The PDK used here is IHP SG13G2 with a modified .lib file: the timing, capacitance and power values were changed, while the .lef, .gds and wire RC files are unchanged. All results below are for the modified .lib, and differ from what the original PDK gives.

<file path="src/rtl/virtual_camera_pan_if.sv">
// Request/offset bundle between a button front end and the camera pan block.
// W here must match the W of the virtual_camera_pan instance it connects to.
interface virtual_camera_pan_if #(
  parameter int unsigned W = 11
);
  logic         left;
  logic         right;
  logic         up;
  logic         down;
  logic         fast;
  logic         recenter;
  logic [W-1:0] x_offset;
  logic [W-1:0] y_offset;
  logic [3:0]   limit;
  logic         moved;

  modport master (
    output left, right, up, down, fast, recenter,
    input  x_offset, y_offset, limit, moved
  );

  modport slave (
    input  left, right, up, down, fast, recenter,
    output x_offset, y_offset, limit, moved
  );
endinterface

</file>
<file path="src/rtl/virtual_camera_pan.sv">
// Two-axis camera pan: per-axis step / hold-delay / auto-repeat FSMs driving
// saturating offset registers, with recenter, bound flags and a moved strobe.
module virtual_camera_pan #(
  parameter int unsigned W             = 11,
  parameter int unsigned X_INIT        = 300,
  parameter int unsigned Y_INIT        = 300,
  parameter int unsigned X_MIN         = 0,
  parameter int unsigned X_MAX         = 1023,
  parameter int unsigned Y_MIN         = 0,
  parameter int unsigned Y_MAX         = 767,
  parameter int unsigned STEP          = 1,
  parameter int unsigned FAST_STEP     = 8,
  parameter int unsigned HOLD_CYCLES   = 25000000,
  parameter int unsigned REPEAT_CYCLES = 2500000
) (
  input  logic                  clk,
  input  logic                  rst_n,
  virtual_camera_pan_if.slave   cam_if
);

  localparam int unsigned CMAX = (HOLD_CYCLES > REPEAT_CYCLES) ? HOLD_CYCLES : REPEAT_CYCLES;
  localparam int unsigned CW   = (CMAX > 1) ? $clog2(CMAX) : 1;

  localparam logic [CW-1:0] HOLD_LAST   = CW'(HOLD_CYCLES - 1);
  localparam logic [CW-1:0] REPEAT_LAST = CW'(REPEAT_CYCLES - 1);

  // Index 0 is the x axis, index 1 the y axis.
  localparam logic [W-1:0] AX_INIT [2] = '{W'(X_INIT), W'(Y_INIT)};
  localparam logic [W-1:0] AX_MIN  [2] = '{W'(X_MIN),  W'(Y_MIN)};
  localparam logic [W-1:0] AX_MAX  [2] = '{W'(X_MAX),  W'(Y_MAX)};

  typedef enum logic [1:0] {
    ST_IDLE,
    ST_DELAY,
    ST_REPEAT
  } axis_state_e;

  axis_state_e   state_q [2];
  axis_state_e   state_d [2];
  logic [CW-1:0] cnt_q   [2];
  logic [CW-1:0] cnt_d   [2];
  logic [W-1:0]  off_q   [2];
  logic [W-1:0]  off_d   [2];
  logic [1:0]    dir_q;
  logic [1:0]    dir_d;
  logic          moved_q;
  logic          moved_d;

  logic [1:0]    req_neg;
  logic [1:0]    req_pos;
  logic [1:0]    step_en;
  logic [W-1:0]  step_sz;

  assign req_neg = {cam_if.up,   cam_if.left};
  assign req_pos = {cam_if.down, cam_if.right};
  assign step_sz = cam_if.fast ? W'(FAST_STEP) : W'(STEP);

  // One extra bit keeps the borrow/carry so the result clamps instead of wrapping.
  function automatic logic [W-1:0] step_val(
    input logic [W-1:0] off,
    input logic [W-1:0] sz,
    input logic         pos,
    input logic [W-1:0] lo,
    input logic [W-1:0] hi
  );
    logic [W:0]   t;
    logic [W-1:0] r;
    if (pos) begin
      t = {1'b0, off} + {1'b0, sz};
      r = (t > {1'b0, hi}) ? hi : t[W-1:0];
    end else begin
      t = {1'b0, off} - {1'b0, sz};
      r = (t[W] || (t[W-1:0] < lo)) ? lo : t[W-1:0];
    end
    step_val = r;
  endfunction

  always_comb begin
    for (int unsigned a = 0; a < 2; a++) begin
      state_d[a] = state_q[a];
      cnt_d[a]   = cnt_q[a];
      dir_d[a]   = dir_q[a];
      off_d[a]   = off_q[a];
      step_en[a] = 1'b0;

      if (req_neg[a] == req_pos[a]) begin
        state_d[a] = ST_IDLE;
        cnt_d[a]   = '0;
      end else if ((state_q[a] == ST_IDLE) || (req_pos[a] != dir_q[a])) begin
        step_en[a] = 1'b1;
        dir_d[a]   = req_pos[a];
        cnt_d[a]   = '0;
        state_d[a] = ST_DELAY;
      end else if (state_q[a] == ST_DELAY) begin
        if (cnt_q[a] == HOLD_LAST) begin
          step_en[a] = 1'b1;
          cnt_d[a]   = '0;
          state_d[a] = ST_REPEAT;
        end else begin
          cnt_d[a] = cnt_q[a] + CW'(1);
        end
      end else begin
        if (cnt_q[a] == REPEAT_LAST) begin
          step_en[a] = 1'b1;
          cnt_d[a]   = '0;
        end else begin
          cnt_d[a] = cnt_q[a] + CW'(1);
        end
      end

      if (step_en[a]) begin
        off_d[a] = step_val(off_q[a], step_sz, dir_d[a], AX_MIN[a], AX_MAX[a]);
      end

      if (cam_if.recenter) begin
        off_d[a]   = AX_INIT[a];
        state_d[a] = ST_IDLE;
        cnt_d[a]   = '0;
      end
    end

    moved_d = (off_d[0] != off_q[0]) || (off_d[1] != off_q[1]);
  end

  always_ff @(posedge clk or negedge rst_n) begin
    if (!rst_n) begin
      for (int unsigned a = 0; a < 2; a++) begin
        state_q[a] <= ST_IDLE;
        cnt_q[a]   <= '0;
        off_q[a]   <= AX_INIT[a];
      end
      dir_q   <= '0;
      moved_q <= 1'b0;
    end else begin
      for (int unsigned a = 0; a < 2; a++) begin
        state_q[a] <= state_d[a];
        cnt_q[a]   <= cnt_d[a];
        off_q[a]   <= off_d[a];
      end
      dir_q   <= dir_d;
      moved_q <= moved_d;
    end
  end

  assign cam_if.x_offset = off_q[0];
  assign cam_if.y_offset = off_q[1];
  assign cam_if.moved    = moved_q;
  assign cam_if.limit    = {off_q[1] == AX_MAX[1], off_q[1] == AX_MIN[1],
                            off_q[0] == AX_MAX[0], off_q[0] == AX_MIN[0]};

endmodule
</file>
<file path="src/flat_wrapper.sv">
// flat-port wrapper written by rule: the top's interface ports become plain ports
module virtual_camera_pan_flat 
#(
  parameter int unsigned W             = 11,
  parameter int unsigned X_INIT        = 300,
  parameter int unsigned Y_INIT        = 300,
  parameter int unsigned X_MIN         = 0,
  parameter int unsigned X_MAX         = 1023,
  parameter int unsigned Y_MIN         = 0,
  parameter int unsigned Y_MAX         = 767,
  parameter int unsigned STEP          = 1,
  parameter int unsigned FAST_STEP     = 8,
  parameter int unsigned HOLD_CYCLES   = 25000000,
  parameter int unsigned REPEAT_CYCLES = 2500000
)
  (clk, rst_n, cam_if_left, cam_if_right, cam_if_up, cam_if_down, cam_if_fast, cam_if_recenter, cam_if_x_offset, cam_if_y_offset, cam_if_limit, cam_if_moved);
  virtual_camera_pan_if #(.W(W)) cam_if_i ();
  input  logic clk;
  input  logic rst_n;
  input wire logic [$bits(cam_if_i.left)-1:0] cam_if_left;
  input wire logic [$bits(cam_if_i.right)-1:0] cam_if_right;
  input wire logic [$bits(cam_if_i.up)-1:0] cam_if_up;
  input wire logic [$bits(cam_if_i.down)-1:0] cam_if_down;
  input wire logic [$bits(cam_if_i.fast)-1:0] cam_if_fast;
  input wire logic [$bits(cam_if_i.recenter)-1:0] cam_if_recenter;
  output wire logic [$bits(cam_if_i.x_offset)-1:0] cam_if_x_offset;
  output wire logic [$bits(cam_if_i.y_offset)-1:0] cam_if_y_offset;
  output wire logic [$bits(cam_if_i.limit)-1:0] cam_if_limit;
  output wire logic [$bits(cam_if_i.moved)-1:0] cam_if_moved;
  assign cam_if_i.left = cam_if_left;
  assign cam_if_i.right = cam_if_right;
  assign cam_if_i.up = cam_if_up;
  assign cam_if_i.down = cam_if_down;
  assign cam_if_i.fast = cam_if_fast;
  assign cam_if_i.recenter = cam_if_recenter;
  assign cam_if_x_offset = cam_if_i.x_offset;
  assign cam_if_y_offset = cam_if_i.y_offset;
  assign cam_if_limit = cam_if_i.limit;
  assign cam_if_moved = cam_if_i.moved;
  virtual_camera_pan #(.W(W), .X_INIT(X_INIT), .Y_INIT(Y_INIT), .X_MIN(X_MIN), .X_MAX(X_MAX), .Y_MIN(Y_MIN), .Y_MAX(Y_MAX), .STEP(STEP), .FAST_STEP(FAST_STEP), .HOLD_CYCLES(HOLD_CYCLES), .REPEAT_CYCLES(REPEAT_CYCLES)) u_core (.clk(clk), .rst_n(rst_n), .cam_if(cam_if_i));
endmodule
</file>
<file path="config.mk">
export PLATFORM = ihp-sg13g2
export DESIGN_NAME = virtual_camera_pan_flat
export DESIGN_NICKNAME = d
export VERILOG_FILES = /design/src/rtl/virtual_camera_pan_if.sv /design/src/rtl/virtual_camera_pan.sv /design/src/flat_wrapper.sv
export SDC_FILE = /design/constraint.sdc
export NUM_CORES = 1
export LEC_CHECK = 0
export BUFFER_PORTS_ARGS = -buffer_cell sg13g2_buf_2
export CAP_MARGIN = 30
export CORE_MARGIN = 35
export CORE_UTILIZATION = 54
export CTS_BUF_LIST = sg13g2_buf_4 sg13g2_buf_8 sg13g2_buf_16
export DETAILED_ROUTE_END_ITERATION = 10
export LIB_FILES = /design/modified/sg13g2_stdcell_typ_1p20V_25C.lib
export PLACE_DENSITY_LB_ADDON = 0.15
export SYNTH_ARGS = -nofsm -noshare
export SYNTH_HDL_FRONTEND = slang
export SYNTH_SLANG_ARGS = --single-unit
</file>
<file path="constraint.sdc">
create_clock -name clk -period 2.6 [get_ports clk]
set_input_delay 0.26 -clock clk [delete_from_list [all_inputs] [get_ports clk]]
set_output_delay 0.26 -clock clk [all_outputs]
set_load 0.1 [all_outputs]
</file>
<file path="ihp-sg13g2_excerpts/config.mk">
# From ihp-sg13g2/config.mk (excerpt)
# The design's config.mk overrides what is set with ?=.
export DONT_USE_CELLS += \
sg13g2_lgcp_1 \
sg13g2_sighold \
sg13g2_slgcp_1 \
sg13g2_dfrbp_2
export CORE_MARGIN ?= 17.5
export PLACE_DENSITY ?= 0.65
export MIN_ROUTING_LAYER    ?= Metal2
export MAX_ROUTING_LAYER    ?= Metal5
</file>
<file path="ihp-sg13g2_excerpts/tech.lef">
# From ihp-sg13g2/lef/sg13g2_tech.lef (excerpt)
LAYER Metal2
  TYPE ROUTING ;
  DIRECTION VERTICAL ;
  PITCH 0.48 ;
  WIDTH 0.20 ;
END Metal2
LAYER Metal3
  TYPE ROUTING ;
  DIRECTION HORIZONTAL ;
  PITCH 0.42 ;
  WIDTH 0.20 ;
END Metal3
LAYER Metal4
  TYPE ROUTING ;
  DIRECTION VERTICAL ;
  PITCH 0.48 ;
  WIDTH 0.20 ;
END Metal4
LAYER Metal5
  TYPE ROUTING ;
  DIRECTION HORIZONTAL ;
  PITCH 0.42 ;
  WIDTH 0.20 ;
END Metal5
# From ihp-sg13g2/lef/sg13g2_stdcell.lef (excerpt)
SITE CoreSite
  CLASS CORE ;
  SIZE 0.48 BY 3.78 ;
END CoreSite
</file>
<file path="ihp-sg13g2_excerpts/setRC.tcl">
# From ihp-sg13g2/setRC.tcl (excerpt)
# Resistance in kohm and capacitance in pF, per um of wire. Final timing uses extracted values instead.
set_layer_rc -layer Metal2 -resistance 2.53519E-03 -capacitance 1.69121E-04
set_layer_rc -layer Metal3 -resistance 1.54329E-03 -capacitance 1.82832E-04
set_layer_rc -layer Metal4 -resistance 6.31424E-04 -capacitance 1.66454E-04
set_layer_rc -layer Metal5 -resistance 6.84051E-04 -capacitance 8.57431E-05
set_wire_rc -signal -resistance 2.07259E-03 -capacitance 1.73072E-04
set_wire_rc -clock -resistance 2.48603E-03 -capacitance 1.44812E-04
</file>
<file path="ihp-sg13g2_excerpts/modified/cells.lib">
/* modified .lib (not the original values) */
/* An excerpt, not the whole library; the values are the modified ones that the flow read. Cells:
   for some kinds of gate, the type with the most total area after synthesis of run 1. Some cells of
   the worst setup path after synthesis of run 1 are included. Some of that path's arcs have their
   delay table, with only the index points near the path's slews and loads. The other tables are
   samples, cut to their first index points. Everything else is left out. */
/* /design/modified/sg13g2_stdcell_typ_1p20V_25C.lib (modified) */
library (sg13g2_stdcell_typ_1p20V_25C) {
  delay_model : table_lookup;
  capacitive_load_unit (1,pf);
  leakage_power_unit : "1pW";
  time_unit : "1ns";
  voltage_unit : "1V";
  nom_voltage : 1.2;
  power_lut_template (POWER_7x7ds1) {
    variable_1 : input_transition_time;
    variable_2 : total_output_net_capacitance;
  }
  lu_table_template (TIMING_DELAY_7x7ds1) {
    variable_1 : input_net_transition;
    variable_2 : total_output_net_capacitance;
  }
  power_lut_template (passive_POWER_7x1ds1) {
    variable_1 : input_transition_time;
  }
  cell (sg13g2_a21oi_1) {
    area : 9.072;
    cell_leakage_power : 61.8176;
    pin (Y) {
      direction : "output";
      function : "!((A1*A2)+B1)";
      timing () {
        related_pin : "A1";
        timing_sense : negative_unate;
        timing_type : combinational;
        cell_rise (TIMING_DELAY_7x7ds1) {
          index_1 ("0.0186, 0.0966, 0.174");
          index_2 ("0.001, 0.0234, 0.039");
          values ( \
            "0.0422192, 0.160833, 0.241862", \
            "0.065383, 0.190046, 0.271457", \
            "0.0780629, 0.214607, 0.297054" \
          );
        }
      }
    }
    pin (A1) {
      direction : "input";
      capacitance : 0.00210974;
    }
    pin (A2) {
      direction : "input";
      capacitance : 0.00213464;
    }
    pin (B1) {
      direction : "input";
      capacitance : 0.0020148;
    }
  }
  cell (sg13g2_and2_1) {
    area : 9.072;
    cell_leakage_power : 90.8226;
    pin (X) {
      direction : "output";
      function : "(A*B)";
      timing () {
        related_pin : "A";
        timing_sense : positive_unate;
        timing_type : combinational;
        cell_rise (TIMING_DELAY_7x7ds1) {
          index_1 ("0.0186, 0.0966");
          index_2 ("0.001, 0.0234");
          values ( \
            "0.0609937, 0.124275", \
            "0.0906082, 0.154785" \
          );
        }
      }
    }
    pin (A) {
      direction : "input";
      capacitance : 0.00241543;
    }
    pin (B) {
      direction : "input";
      capacitance : 0.00240931;
    }
  }
  cell (sg13g2_buf_1) {
    area : 7.2576;
    cell_leakage_power : 68.3965;
    pin (X) {
      direction : "output";
      function : "A";
    }
    pin (A) {
      direction : "input";
      capacitance : 0.00169754;
    }
  }
  cell (sg13g2_buf_4) {
    area : 14.5152;
    pin (X) {
      direction : "output";
      function : "A";
      timing () {
        related_pin : "A";
        timing_sense : positive_unate;
        timing_type : combinational;
        cell_rise (TIMING_DELAY_7x7ds1) {
          index_1 ("0.6408, 1.263, 2.5074");
          index_2 ("0.001, 0.0936, 0.156");
          values ( \
            "0.255406, 0.350489, 0.39492", \
            "0.350464, 0.461784, 0.50763", \
            "0.485697, 0.621458, 0.672673" \
          );
        }
      }
    }
    pin (A) {
      direction : "input";
      capacitance : 0.00277661;
    }
  }
  cell (sg13g2_dfrbpq_1) {
    area : 48.9888;
    cell_leakage_power : 449.254;
    pin (Q) {
      direction : "output";
      function : "IQ";
      timing () {
        related_pin : "CLK";
        timing_sense : non_unate;
        timing_type : rising_edge;
        cell_rise (TIMING_DELAY_7x7ds1) {
          index_1 ("0.0186, 0.0966");
          index_2 ("0.0648, 0.108, 0.18");
          values ( \
            "0.515215, 0.698115, 1.00286", \
            "0.573208, 0.756229, 1.06116" \
          );
        }
      }
    }
    pin (CLK) {
      direction : "input";
      capacitance : 0.00293586;
      internal_power () {
        rise_power (passive_POWER_7x1ds1) {
          index_1 ("0.0186, 0.0966, 0.174");
          values ( \
            "0.0107154, 0.0103407, 0.0103663" \
          );
        }
      }
    }
    pin (D) {
      direction : "input";
      capacitance : 0.0015048;
    }
    pin (RESET_B) {
      direction : "input";
      capacitance : 0.00539186;
    }
    ff (IQ,IQN) {
      clear : "RESET_B'";
      clocked_on : "CLK";
      next_state : "D";
    }
  }
  cell (sg13g2_inv_1) {
    area : 5.4432;
    cell_leakage_power : 58.593;
    pin (Y) {
      direction : "output";
      function : "!(A)";
      timing () {
        related_pin : "A";
        timing_sense : negative_unate;
        timing_type : combinational;
        cell_rise (TIMING_DELAY_7x7ds1) {
          index_1 ("0.0186, 0.0966");
          index_2 ("0.001, 0.0234");
          values ( \
            "0.0285849, 0.118007", \
            "0.0553684, 0.177057" \
          );
        }
      }
    }
    pin (A) {
      direction : "input";
      capacitance : 0.0025807;
    }
  }
  cell (sg13g2_mux2_1) {
    area : 18.144;
    cell_leakage_power : 197.071;
    pin (X) {
      direction : "output";
      function : "(!S*A0)+(S*A1)";
      timing () {
        related_pin : "A0";
        timing_sense : positive_unate;
        timing_type : combinational;
        cell_rise (TIMING_DELAY_7x7ds1) {
          index_1 ("0.0186, 0.0966");
          index_2 ("0.001, 0.0234");
          values ( \
            "0.112756, 0.213546", \
            "0.163441, 0.264706" \
          );
        }
      }
    }
    pin (A0) {
      direction : "input";
      capacitance : 0.00205761;
    }
    pin (A1) {
      direction : "input";
      capacitance : 0.00213461;
    }
    pin (S) {
      direction : "input";
      capacitance : 0.00373723;
    }
  }
  cell (sg13g2_nand2_1) {
    area : 7.2576;
    cell_leakage_power : 41.4353;
    pin (Y) {
      direction : "output";
      function : "!(A*B)";
    }
    pin (A) {
      direction : "input";
      capacitance : 0.00268391;
    }
    pin (B) {
      direction : "input";
      capacitance : 0.00276965;
    }
  }
  cell (sg13g2_nand4_1) {
    area : 10.8864;
    pin (Y) {
      direction : "output";
      function : "!(A*B*C*D)";
      timing () {
        related_pin : "D";
        timing_sense : negative_unate;
        timing_type : combinational;
        cell_fall (TIMING_DELAY_7x7ds1) {
          index_1 ("0.0186, 0.0966, 0.174");
          index_2 ("0.001, 0.0234");
          values ( \
            "0.0945702, 0.297415", \
            "0.124025, 0.330583", \
            "0.14421, 0.357317" \
          );
        }
      }
    }
    pin (A) {
      direction : "input";
      capacitance : 0.00267006;
    }
    pin (B) {
      direction : "input";
      capacitance : 0.00279962;
    }
    pin (C) {
      direction : "input";
      capacitance : 0.00281704;
    }
    pin (D) {
      direction : "input";
      capacitance : 0.00278939;
    }
  }
  cell (sg13g2_nor2_1) {
    area : 7.2576;
    cell_leakage_power : 53.9003;
    pin (Y) {
      direction : "output";
      function : "!(A+B)";
      internal_power () {
        related_pin : "B";
        rise_power (POWER_7x7ds1) {
          index_1 ("0.0186, 0.0966, 0.174");
          index_2 ("0.001, 0.0234");
          values ( \
            "0.00191086, 0.00226826", \
            "0.0018395, 0.00205158", \
            "0.00197131, 0.00203266" \
          );
        }
      }
    }
    pin (A) {
      direction : "input";
      capacitance : 0.0022501;
    }
    pin (B) {
      direction : "input";
      capacitance : 0.0021601;
    }
  }
  cell (sg13g2_nor2b_1) {
    area : 9.072;
    pin (Y) {
      direction : "output";
      function : "!(A+!B_N)";
      timing () {
        related_pin : "B_N";
        timing_sense : positive_unate;
        timing_type : combinational;
        cell_rise (TIMING_DELAY_7x7ds1) {
          index_1 ("0.0186, 0.0966, 0.174");
          index_2 ("0.001, 0.0234, 0.039");
          values ( \
            "0.076204, 0.215391, 0.310574", \
            "0.111755, 0.251204, 0.346679", \
            "0.134608, 0.27425, 0.36969" \
          );
        }
      }
    }
    pin (A) {
      direction : "input";
      capacitance : 0.00216338;
    }
    pin (B_N) {
      direction : "input";
      capacitance : 0.00167679;
    }
  }
  cell (sg13g2_o21ai_1) {
    area : 9.072;
    cell_leakage_power : 125.374;
    pin (Y) {
      direction : "output";
      function : "!((A1+A2)*B1)";
      timing () {
        related_pin : "A1";
        timing_sense : negative_unate;
        timing_type : combinational;
        cell_rise (TIMING_DELAY_7x7ds1) {
          index_1 ("0.0186, 0.0966");
          index_2 ("0.001, 0.0234");
          values ( \
            "0.10561, 0.353331", \
            "0.15065, 0.404531" \
          );
        }
      }
    }
    pin (A1) {
      direction : "input";
      capacitance : 0.00273096;
    }
    pin (A2) {
      direction : "input";
      capacitance : 0.00270589;
    }
    pin (B1) {
      direction : "input";
      capacitance : 0.0025998;
    }
  }
  cell (sg13g2_or2_1) {
    area : 9.072;
    cell_leakage_power : 56.2985;
    pin (X) {
      direction : "output";
      function : "(A+B)";
      timing () {
        related_pin : "A";
        timing_sense : positive_unate;
        timing_type : combinational;
        cell_rise (TIMING_DELAY_7x7ds1) {
          index_1 ("0.0186, 0.0966, 0.174");
          index_2 ("0.001, 0.0234");
          values ( \
            "0.0975144, 0.21165", \
            "0.161808, 0.276848", \
            "0.20327, 0.319815" \
          );
        }
      }
    }
    pin (A) {
      direction : "input";
      capacitance : 0.00264156;
    }
    pin (B) {
      direction : "input";
      capacitance : 0.00245792;
    }
  }
  cell (sg13g2_xnor2_1) {
    area : 14.5152;
    cell_leakage_power : 87.6452;
    pin (Y) {
      direction : "output";
      function : "!(A^B)";
      timing () {
        related_pin : "A";
        timing_sense : non_unate;
        timing_type : combinational;
        cell_rise (TIMING_DELAY_7x7ds1) {
          index_1 ("0.0186, 0.0966");
          index_2 ("0.001, 0.0234, 0.039");
          values ( \
            "0.0625555, 0.214377, 0.317799", \
            "0.0942285, 0.25137, 0.355211" \
          );
        }
      }
      internal_power () {
        related_pin : "B";
        rise_power (POWER_7x7ds1) {
          index_1 ("0.0186, 0.0966, 0.174");
          index_2 ("0.001, 0.0234");
          values ( \
            "0.00882967, 0.00879298", \
            "0.00845539, 0.00863038", \
            "0.00846159, 0.00864586" \
          );
        }
      }
    }
    pin (A) {
      direction : "input";
      capacitance : 0.00505961;
    }
    pin (B) {
      direction : "input";
      capacitance : 0.00457948;
    }
  }
}
</file>
(results with the modified .lib)
The excerpt's cells in the synthesized netlist of run 1

Cells by type:

| cell                          | number | area of all instances (µm²) |
|---|---|---|
| dfrbpq_1                      | 79     | 3870.1 |
| nor2_1                        | 101    | 733.0 |
| xnor2_1                       | 32     | 464.5 |
| o21ai_1                       | 48     | 435.5 |
| nand2_1                       | 52     | 377.4 |
| a21oi_1                       | 41     | 372.0 |
| buf_1                         | 42     | 304.8 |
| nand4_1                       | 27     | 293.9 |
| inv_1                         | 33     | 179.6 |
| and2_1                        | 18     | 163.3 |
| buf_4                         | 10     | 145.2 |
| nor2b_1                       | 14     | 127.0 |
| or2_1                         | 10     | 90.7 |
| mux2_1                        | 3      | 54.4 |
| types not in the excerpt (21) | 226    | 2624.8 |
| all cells                     | 736    | 10236.2 |

Slew, load and delay along the worst setup path after synthesis of run 1

No wires, ideal clock.

Path kind: register to output
Clock arrival at the launching flip-flop: 0.0000 ns

Arcs:

| cell     | pins     | transitions  | input transition (ns) | fanout | output load (pF) | cell delay (ns) | output arrival (ns) |
|---|---|---|---|---|---|---|---|
| dfrbpq_1 | CLK to Q | rise to rise | 0.0000                | 2      | 0.1029           | 0.6626          | 0.6626 |
| buf_4    | A to X   | rise to rise | 0.6453                | 9      | 0.0228           | 0.2785          | 0.9411 |
| nor2b_1  | B_N to Y | rise to rise | 0.0670                | 3      | 0.0082           | 0.1433          | 1.0844 |
| nand4_1  | D to Y   | rise to fall | 0.0936                | 3      | 0.0068           | 0.1763          | 1.2608 |
| nor4_1   | C to Y   | fall to rise | 0.2371                | 1      | 0.1000           | 1.4192          | 2.6800 |

Data arrival time: 2.6800 ns
Data required time: 2.3400 ns
Setup slack: -0.3400 ns

(results with the modified .lib)
==> impl_metrics.toml, run 1 <==
[status]
status = "complete, but fails checks"
violations = "max-fanout violations"

[floorplanning]
die_h_um = 207.7
core_area_um2 = 18160
core.rowCount = 35
die_w_um = 207.7
initial_core_util_pct = 56.36
nWellTaps = 0
ioPinCount = 35
die_area_um2 = 43130

[logic_synthesis]
synth.area.top_cells = "dfrbpq_1, nor2_1, xnor2_1"
netlist_instances = 736
yosys.area.top_type_share_pct = 37.81
syn_avg_cell_area_um2 = 13.91
ys_warn_count = 1
yosysSeqAreaShare_pct = 37.81
yosysUniqueCellTypes = 35
synth_area_um2 = 10240
synthesis.nets = 744
yosys.area.top_type = "dfrbpq_1"
ys_seq_elements = 79

[setup_path]
worstPathMaxFanout = 5
critPathLaunchType = "flip-flop"
critPathKind = "reg2reg"
arrival_ns = 2.46
crit_path_end_kind = "flip-flop"
critical_path_required_ns = 2.81
worstPathCellList = "nand4_1 > buf_1 > nor4_2 > nand4_1 > nor2_2 > and4_1 > nand3_1 > or2_1 > xnor2_1 > nor2_1"
crit_slowest_cell = "dfrbpq_1"
critical_path.max_stage_delay_ns = 0.33
crit_top_cell = "nand4_1"

[grt]
grt_max_degree = 17
grt_util_all_layers_pct = 6.374
grt_first_pass_wirelength_um = 32540
grt.overflow.total = 0
antenna_found_initial = 0
grt_pass1_vias = 5258

[worst_hold_path]
hold_path.class = "in2reg"

[layout]
finish.utilization_pct = 60.71
nNetsFinal = 782
drive_above_1_share_pct = 9.056
antennaDiodeCount = 0
n_fill_cell = 980
finalNonFillerCells = 773
final_common_cell = "nor2_1"
most-common-layout-cells = "nor2_1, dfrbpq_1, buf_1"
syn2layout_area_growth_pct = 7.710

[clocking]
cts_max_path_buffers = 2
cts_htree_levels = 4
clk_pin_slew_ns = 0.03
clock-sinks = 79
postCtsSetupBuffers = 0
ctsHoldBuffers = 0
cts_tree = "built"
cts_buffers = 17
clk_latency_ns = 0.40
root_buffer = "buf_4"
cts.repair.resized = 0

[sta]
period_share_pct = 86.64
hold_violations = 0
drv_slew = 0
grt_setup_unrepaired = "no"
slew_headroom_pct = 84.92
worst_pin_slew_ns = 0.3781
fin_tns_setup_ns = 0
min_period_ns = 2.253
setup_viol = 0
finClkSkew_ns = 0.004557
fmax_mhz = 443.9
drv_fanout = 1

[route]
viasPerCell = 6.869
wire_per_inst_um = 26.40
remaining_drc_errors = 0
route.vias.total = 5310
drtIter0Drc = 395
first_pass_iters = 5
ant_nets = 0
postRouteWirelength_um = 20410

[power]
powerDensity_nw_per_um2 = 308.4
ir_worst_vdd_mv = 9.168
power_leakage_nw = 399.6

[placement]
dpl.cell_count = 755
io_buffers = 34
routabilityCongestion = 0.4783
hpwl_um = 15810

[flow_run]
cap_violations = 0
## where the power goes
part           internal [mW]  switching (mW)
Sequential              1.63          0.0251
Combinational          0.162           0.304
Clock                  0.908           0.368
Total                   2.70           0.697
## worst max-delay path: cells and delay by family (launching register included)
family,cells,cell delay (ns)
simple gates,8,1.46
flops,1,0.33
buf+inv,1,0.14
xor+xnor,1,0.13
## worst paths after layout
| kind | startpoint | endpoint | slack [ns] | cells after the start |
|---|---|---|---|---|
| max | u_core.cnt_q[25] | u_core.cnt_q[46] | 0.35 | 10 |
| min | cam_if_recenter | u_core.cam_if.x_offset[7] | 0.08 | 2 |
| max in group asynchronous | rst_n | u_core.cnt_q[26] | 1.67 | 4 |
| min in group asynchronous | rst_n | u_core.cam_if.x_offset[7] | 0.20 | 1 |
| max reg2reg | u_core.cnt_q[25] | u_core.cnt_q[46] | 0.35 | 10 |
| min reg2reg | u_core.state_q[3] | u_core.state_q[3] | 0.43 | 2 |
## cells by family after synthesis
| family | share of synthesized area (%) |
|---|---|
| buffers and inverters | 8.615 |
| xor gates and xnor gates | 7.941 |
| AOI/OAI and AO/OA | 13.15 |
| and+or+nand+nor | 31.96 |
| DFF | 37.81 |
| muxes | 0.5318 |
## flip-flops by register name, summed over array words and instances (netlist names)
signal,count
u_core.cnt_q,50
u_core.cam_if.y_offset,11
u_core.cam_if.moved,1
u_core.cam_if.x_offset,11
u_core.dir_q,2
u_core.state_q,4
## layout make-up
type                       count  area, µm²  share of cell area [%]
multi-input combinational    553       5507                   49.94
sequential                    79       3870                   35.10
clock buffer                  18      754.8                   6.845
timing repair buffer          90      714.9                   6.483
inverter                      33      179.6                   1.629
## layer usage
layer	global-route usage (%)	share of wire, %	wire length, µm	vias up
Metal3	10.29	44	8904	224
Metal4	0	5.7	1165	12
Metal5	0	0.43	87	-
Metal2	15.76	50	10250	2433
Metal1	-	-	-	2641
## Yosys cell counts
| cell type | n |
|---|---|
| nor2_1 | 101 |
| dfrbpq_1 | 79 |
| nand2_1 | 52 |
| o21ai_1 | 48 |
| buf_1 | 42 |
| a21oi_1 | 41 |
| nand3_1 | 34 |
| inv_1 | 33 |
| xnor2_1 | 32 |
| nand4_1 | 27 |
| nand2b_1 | 25 |
| xor2_1 | 24 |
| nor3_1 | 22 |
| and2_1 | 18 |
| a22oi_1 | 17 |
| buf_2 | 15 |
| nor2b_1 | 14 |
| a21o_1 | 13 |
| a221oi_1 | 13 |
| nor4_1 | 13 |
| buf_4 | 10 |
| or2_1 | 10 |
| and4_1 | 9 |
| nand3b_1 | 9 |
| and3_1 | 7 |
| nor2_2 | 6 |
| nand2_2 | 5 |
| buf_8 | 3 |
| mux2_1 | 3 |
| nor4_2 | 3 |
| or3_1 | 3 |
| or4_1 | 2 |
| buf_16 | 1 |
| nor2b_2 | 1 |
| or2_2 | 1 |
## through the flow
step	setup WS, ns	power (mW)	hold slack, ns	instance area, µm²
3_3_place_gp	0.4346	2.135	0.4116	10270
4_1_cts	0.3333	3.421	0.08372	11030
6_report	0.3474	3.401	0.08470	11030
3_5_place_dp	0.3652	2.138	0.4205	10270
5_1_grt	0.1151	3.521	0.08147	11030
2_1_floorplan	0.1731	2.041	0.3925	10260
Power figures use the tool's default switching activity.
==> run 2, diff against run 1 <==
- MAX_ROUTING_LAYER: unset -> Metal4
- SKIP_CTS_REPAIR_TIMING: unset -> 1
- clock period: 2.6 -> 2.25 ns (I/O delays scaled with it)
(results with the modified .lib)
==> impl_metrics.toml, run 2 (same netlist as run 1, synthesis figures left out) <==
[status]
status = "complete, but fails checks"
violations = "max-fanout violations"

[floorplanning]
core_area_um2 = 18160
core.rowCount = 35
initial_core_util_pct = 56.36
nWellTaps = 0
ioPinCount = 35
die_w_um = 207.7
die_area_um2 = 43130
die_h_um = 207.7

[layout]
regMostFlops = "u_core.cnt_q"
drive_above_1_share_pct = 10.27
antennaDiodeCount = 0
nNetsFinal = 814
most-common-layout-cells = "nor2_1, buf_1, dfrbpq_1"
seq_area_um2 = 3881
largest_reg_flops = 50
finalNonFillerCells = 818
final_common_cell = "nor2_1"
n_fill_cell = 990
multi_input_area_um2 = 5536
syn2layout_area_growth_pct = 11.11
fin_area_um2 = 11370

[clocking]
cts_htree_levels = 4
clk_latency_ns = 0.40
cts_max_path_buffers = 2
cts_buffers = 17
root_buffer = "buf_4"
clk_pin_slew_ns = 0.03
cts_tree = "built"
clock-sinks = 79

[route]
first_pass_iters = 5
metal2Wirelength_um = 10810
wire_per_inst_um = 26.14
remaining_drc_errors = 0
route.vias.total = 5530
wl_metal4_um = 1319
drtIter0Drc = 359
wl_metal3_um = 9253
postRouteWirelength_um = 21390
ant_nets = 0
viasPerCell = 6.760

[sta]
slew_headroom_pct = 88.05
min_period_ns = 2.153
fin_ws_ns = 0.09748
setup_viol = 0
period_share_pct = 95.67
drv_fanout = 1
finClkSkew_ns = 0.01115
drv_slew = 0
worst_pin_slew_ns = 0.2997
fin_tns_setup_ns = 0
fmax_mhz = 464.6
hold_violations = 0

[setup_path]
crit_top_cell = "o21ai_1"
critPathLaunchType = "flip-flop"
arrival_ns = 2.36
worstPathCellList = "or2_1 > o21ai_1 > buf_2 > nand2_2 > or4_1 > o21ai_1 > o21ai_1 > o21ai_1 > a221oi_1 > nand4_1"
crit_slowest_cell = "or4_1"
critPathKind = "reg2reg"
crit_path_end_kind = "flip-flop"
critical_path.max_stage_delay_ns = 0.34
critPathTopFamily = "compound AO/OA/AOI/OAI gates"
startpoint = "u_core.cam_if.x_offset[1]"
r2r_start = "u_core.cam_if.x_offset[1]"
critical_path_required_ns = 2.46
cp_num_buf_inv = 1
worstPathMaxFanout = 7

[grt]
grt.overflow.total = 0
grt_pass1_vias = 5384
antenna_found_initial = 0
grt_max_degree = 17
grt_util_all_layers_pct = 9.026
grt_first_pass_wirelength_um = 33600

[placement]
preCtsSetupSlack_ns = 0.06417
routabilityCongestion = 0.5952
io_buffers = 34
hpwl_um = 16230
dpl.cell_count = 775
dpl_cell_area_um2 = 10440

[power]
ir_worst_vdd_mv = 4.104
power_mw = 4.024
power_leakage_nw = 380.4
powerDensity_nw_per_um2 = 353.7

[worst_hold_path]
hold_path.class = "in2async"

[flow_run]
cap_violations = 0
-- run 2: metal layers --
metal / up-vias / global-route usage (%) / part of all wire (%)
Metal1: 2716 / - / -
Metal2: 2574 / 16.41 / 51
Metal3: 240 / 10.09 / 43
Metal4: 0 / 0.2959 / 6.2
Metal5: - / - / 0
-- run 2: stage by stage --
| stage | util [%] | hold slack (ns) |
|---|---|---|
| 2_1_floorplan | - | 0.3734 |
| 6_report | 62.63 | 0.1332 |
| 4_1_cts | 62.01 | 0.1417 |
| 5_1_grt | 62.63 | 0.1307 |
| 3_5_place_dp | 57.46 | 0.4149 |
| 3_3_place_gp | 57.46 | 0.4096 |
-- run 2: final timing paths --
path                                             end  slack [ns]  cells past startpoint
setup / recovery                 u_core.cam_if.moved         0.1                     10
hold / removal             u_core.cam_if.x_offset[5]        0.13                      1
setup reg to reg                 u_core.cam_if.moved         0.1                     10
hold reg to reg                    u_core.state_q[3]        0.43                      2
max in group asynchronous  u_core.cam_if.y_offset[7]        1.46                      3
min in group clk                   u_core.state_q[2]        0.13                      3
-- run 2: cell type report --
class | instances | share of cell area, %
multi-input cells | 553 | 48.67
flip-flops and latches | 79 | 34.12
repair buffers | 122 | 8.375
clock buffers | 18 | 6.636
inverters | 33 | 1.579
clock inverters | 13 | 0.6221
-- run 2: power by group --
group          total [mW]  switching (mW)  internal, mW
logic               0.561           0.364         0.197
registers            1.92          0.0259          1.89
clock network        1.55           0.467          1.08
total                4.02           0.858          3.17
-- run 2: worst register-to-register path, stage delays in order (launching register included) --
cell      delay, ns
dfrbpq_2       0.29
or2_1          0.23
o21ai_1        0.17
buf_2          0.15
nand2_2        0.08
or4_1          0.34
o21ai_1        0.25
o21ai_1        0.15
o21ai_1        0.12
a221oi_1       0.12
nand4_1        0.08
==> run 3, diff against run 2 <==
- ABC_AREA: unset -> 1
- CORE_MARGIN: 35 -> unset
- TNS_END_PERCENT: unset -> 1
(results with the modified .lib)
==> impl_metrics.toml, run 3 <==
[status]
status = "complete, but fails checks"
violations = "max-fanout violations"

[route]
ant_nets = 0
postRouteWirelength_um = 19170
route.vias.total = 5368
viasPerCell = 6.149
first_pass_iters = 4
wire_per_inst_um = 21.96
remaining_drc_errors = 0
drtIter0Drc = 406

[sta]
fin_ws_ns = 0.1461
worst_pin_slew_ns = 0.2670
slew_headroom_pct = 89.35
fmax_mhz = 475.3
hold_violations = 0
period_share_pct = 93.51
finClkSkew_ns = 0.005050
fin_tns_setup_ns = 0
hold_ws_ns = 0.1119
setup_viol = 0
drv_fanout = 1
min_period_ns = 2.104
drv_slew = 0
grt_setup_unrepaired = "yes"

[clocking]
cts_tree = "built"
clk_pin_slew_ns = 0.03
cts_max_path_buffers = 2
cts_buffers = 17
root_buffer = "buf_4"
clock-sinks = 79
cts_htree_levels = 4
clk_latency_ns = 0.40

[setup_path]
critPathKind = "reg2reg"
worstPathCellList = "nand2_2 > nor3_2 > nand2_2 > nor3_2 > nand2_1 > nor2b_2 > nand2_1 > nor2_2 > nand2_2 > nor3_2 > nand3_1 > nor2_2 > a21oi_1 > nor3_1"
critical_path_required_ns = 2.43
worstPathMaxFanout = 5
critical_path.max_stage_delay_ns = 0.30
arrival_ns = 2.28
crit_slowest_cell = "dfrbpq_1"
critPathLaunchType = "flip-flop"
crit_path_end_kind = "flip-flop"

[logic_synthesis]
synthesis.nets = 796
synth.most_common_cell = "nor2_1"
synth_area_um2 = 9624
yosys.area_share.simple_pct = 39.22
synth_xor_xnor_area_share_pct = 2.715
yosys-top-cells-count = "nor2_1, nand2_1, inv_1"
synth_compound_area_share_pct = 9.482
yosysSeqAreaShare_pct = 40.22
yosys.area.top_type = "dfrbpq_1"
yosysUniqueCellTypes = 30
ys_seq_elements = 79
ys_warn_count = 1
ys.flop_type = "dfrbpq_1"
synth_comb_area_leader = "simple AND/OR/NAND/NOR gates"
synth.area.top_cells = "dfrbpq_1, nor2_1, nand2_1"
syn_avg_cell_area_um2 = 12.21
yosys.area.top_type_share_pct = 40.22
yosys-mux-area-fraction_pct = 0
netlist_instances = 788

[layout]
drive_above_1_share_pct = 10.42
antennaDiodeCount = 0
most-common-layout-cells = "nor2_1, nand2_1, inv_1"
final_common_cell = "nor2_1"
finish.utilization_pct = 64.19
n_fill_cell = 929
finalNonFillerCells = 873
regMostFlops = "u_core.cnt_q"
syn2layout_area_growth_pct = 13.97
nNetsFinal = 882
fin_area_um2 = 10970
largest_reg_flops = 50

[placement]
io_buffers = 34
hpwl_um = 14790
routabilityCongestion = 0.6039
dpl.cell_count = 848
preCtsSetupSlack_ns = 0.1333
dpl_cell_area_um2 = 10120

[floorplanning]
die_area_um2 = 28390
nWellTaps = 0
die_w_um = 168.5
die_h_um = 168.5
core_area_um2 = 17090
ioPinCount = 35
initial_core_util_pct = 56.32
core.rowCount = 34

[power]
seq_power_share_pct = 47.4
power_mw = 4.088
ir_worst_vdd_mv = 4.519
p_clk_share_pct = 36.0
switching_share_pct = 22.49
power_frac_comb_pct = 16.6
power_leakage_nw = 340.3
powerDensity_nw_per_um2 = 372.7
p_int_mw = 3.168
p_switching_mw = 0.9192

[grt]
grt_max_degree = 17
grt_pass1_vias = 5197
antenna_found_initial = 0
grt.overflow.total = 0
grt_util_all_layers_pct = 13.01
grt_first_pass_wirelength_um = 31610

[worst_hold_path]
hold_path.class = "in2reg"

[flow_run]
cap_violations = 0
-- run 3: power groups by stage --
stage	Clock (mW)	Sequential (mW)	Combinational, mW
final	1.47	1.94	0.677
after global routing	1.55	1.94	0.747
after CTS	1.49	1.94	0.669
after detailed placement	0	1.96	0.663
after global placement	0	1.96	0.660
after floorplan	0	2.03	0.424
-- run 3: kinds of logic after synthesis --
kind of cell | after synthesis
XOR/XNOR | 18
AO/OA/AOI/OAI | 94
flip-flops | 79
AND/OR/NAND/NOR | 464
buffers and inverters | 133
-- run 3: worst paths after layout --
path,start,endpoint,slack (ns),depth (start not counted)
worst max register to register,u_core.cnt_q[0],u_core.cnt_q[21],0.15,14
worst max-delay path,u_core.cnt_q[0],u_core.cnt_q[21],0.15,14
max in group asynchronous,rst_n,u_core.cnt_q[11],1.45,4
min in group asynchronous,rst_n,u_core.state_q[3],0.16,1
worst min-delay path,cam_if_recenter,u_core.state_q[2],0.11,4
worst min register to register,u_core.cnt_q[25],u_core.cnt_q[25],0.41,1
-- run 3: final cells by class --
| cell class | count | area [µm²] | share of cell area [%] |
|---|---|---|---|
| clock buffer | 18 | 754.8 | 6.882 |
| timing repair buffer | 94 | 749.3 | 6.832 |
| sequential | 79 | 3872 | 35.30 |
| multi-input combinational | 576 | 5010 | 45.67 |
| inverter | 106 | 582.4 | 5.310 |
-- run 3: metal layers --
layer | global-route usage (%) | wire length (µm)
Metal5 | - | 0
Metal4 | 0.1927 | 877
Metal3 | 13.41 | 8080
Metal2 | 25.31 | 10210
-- run 3: worst max-delay path: cells and delay by family (launching register included) --
kind,cells,cell delay (ns)
AND/OR/NAND/NOR,13,1.50
AO/OA/AOI/OAI,1,0.08
flip-flops,1,0.30
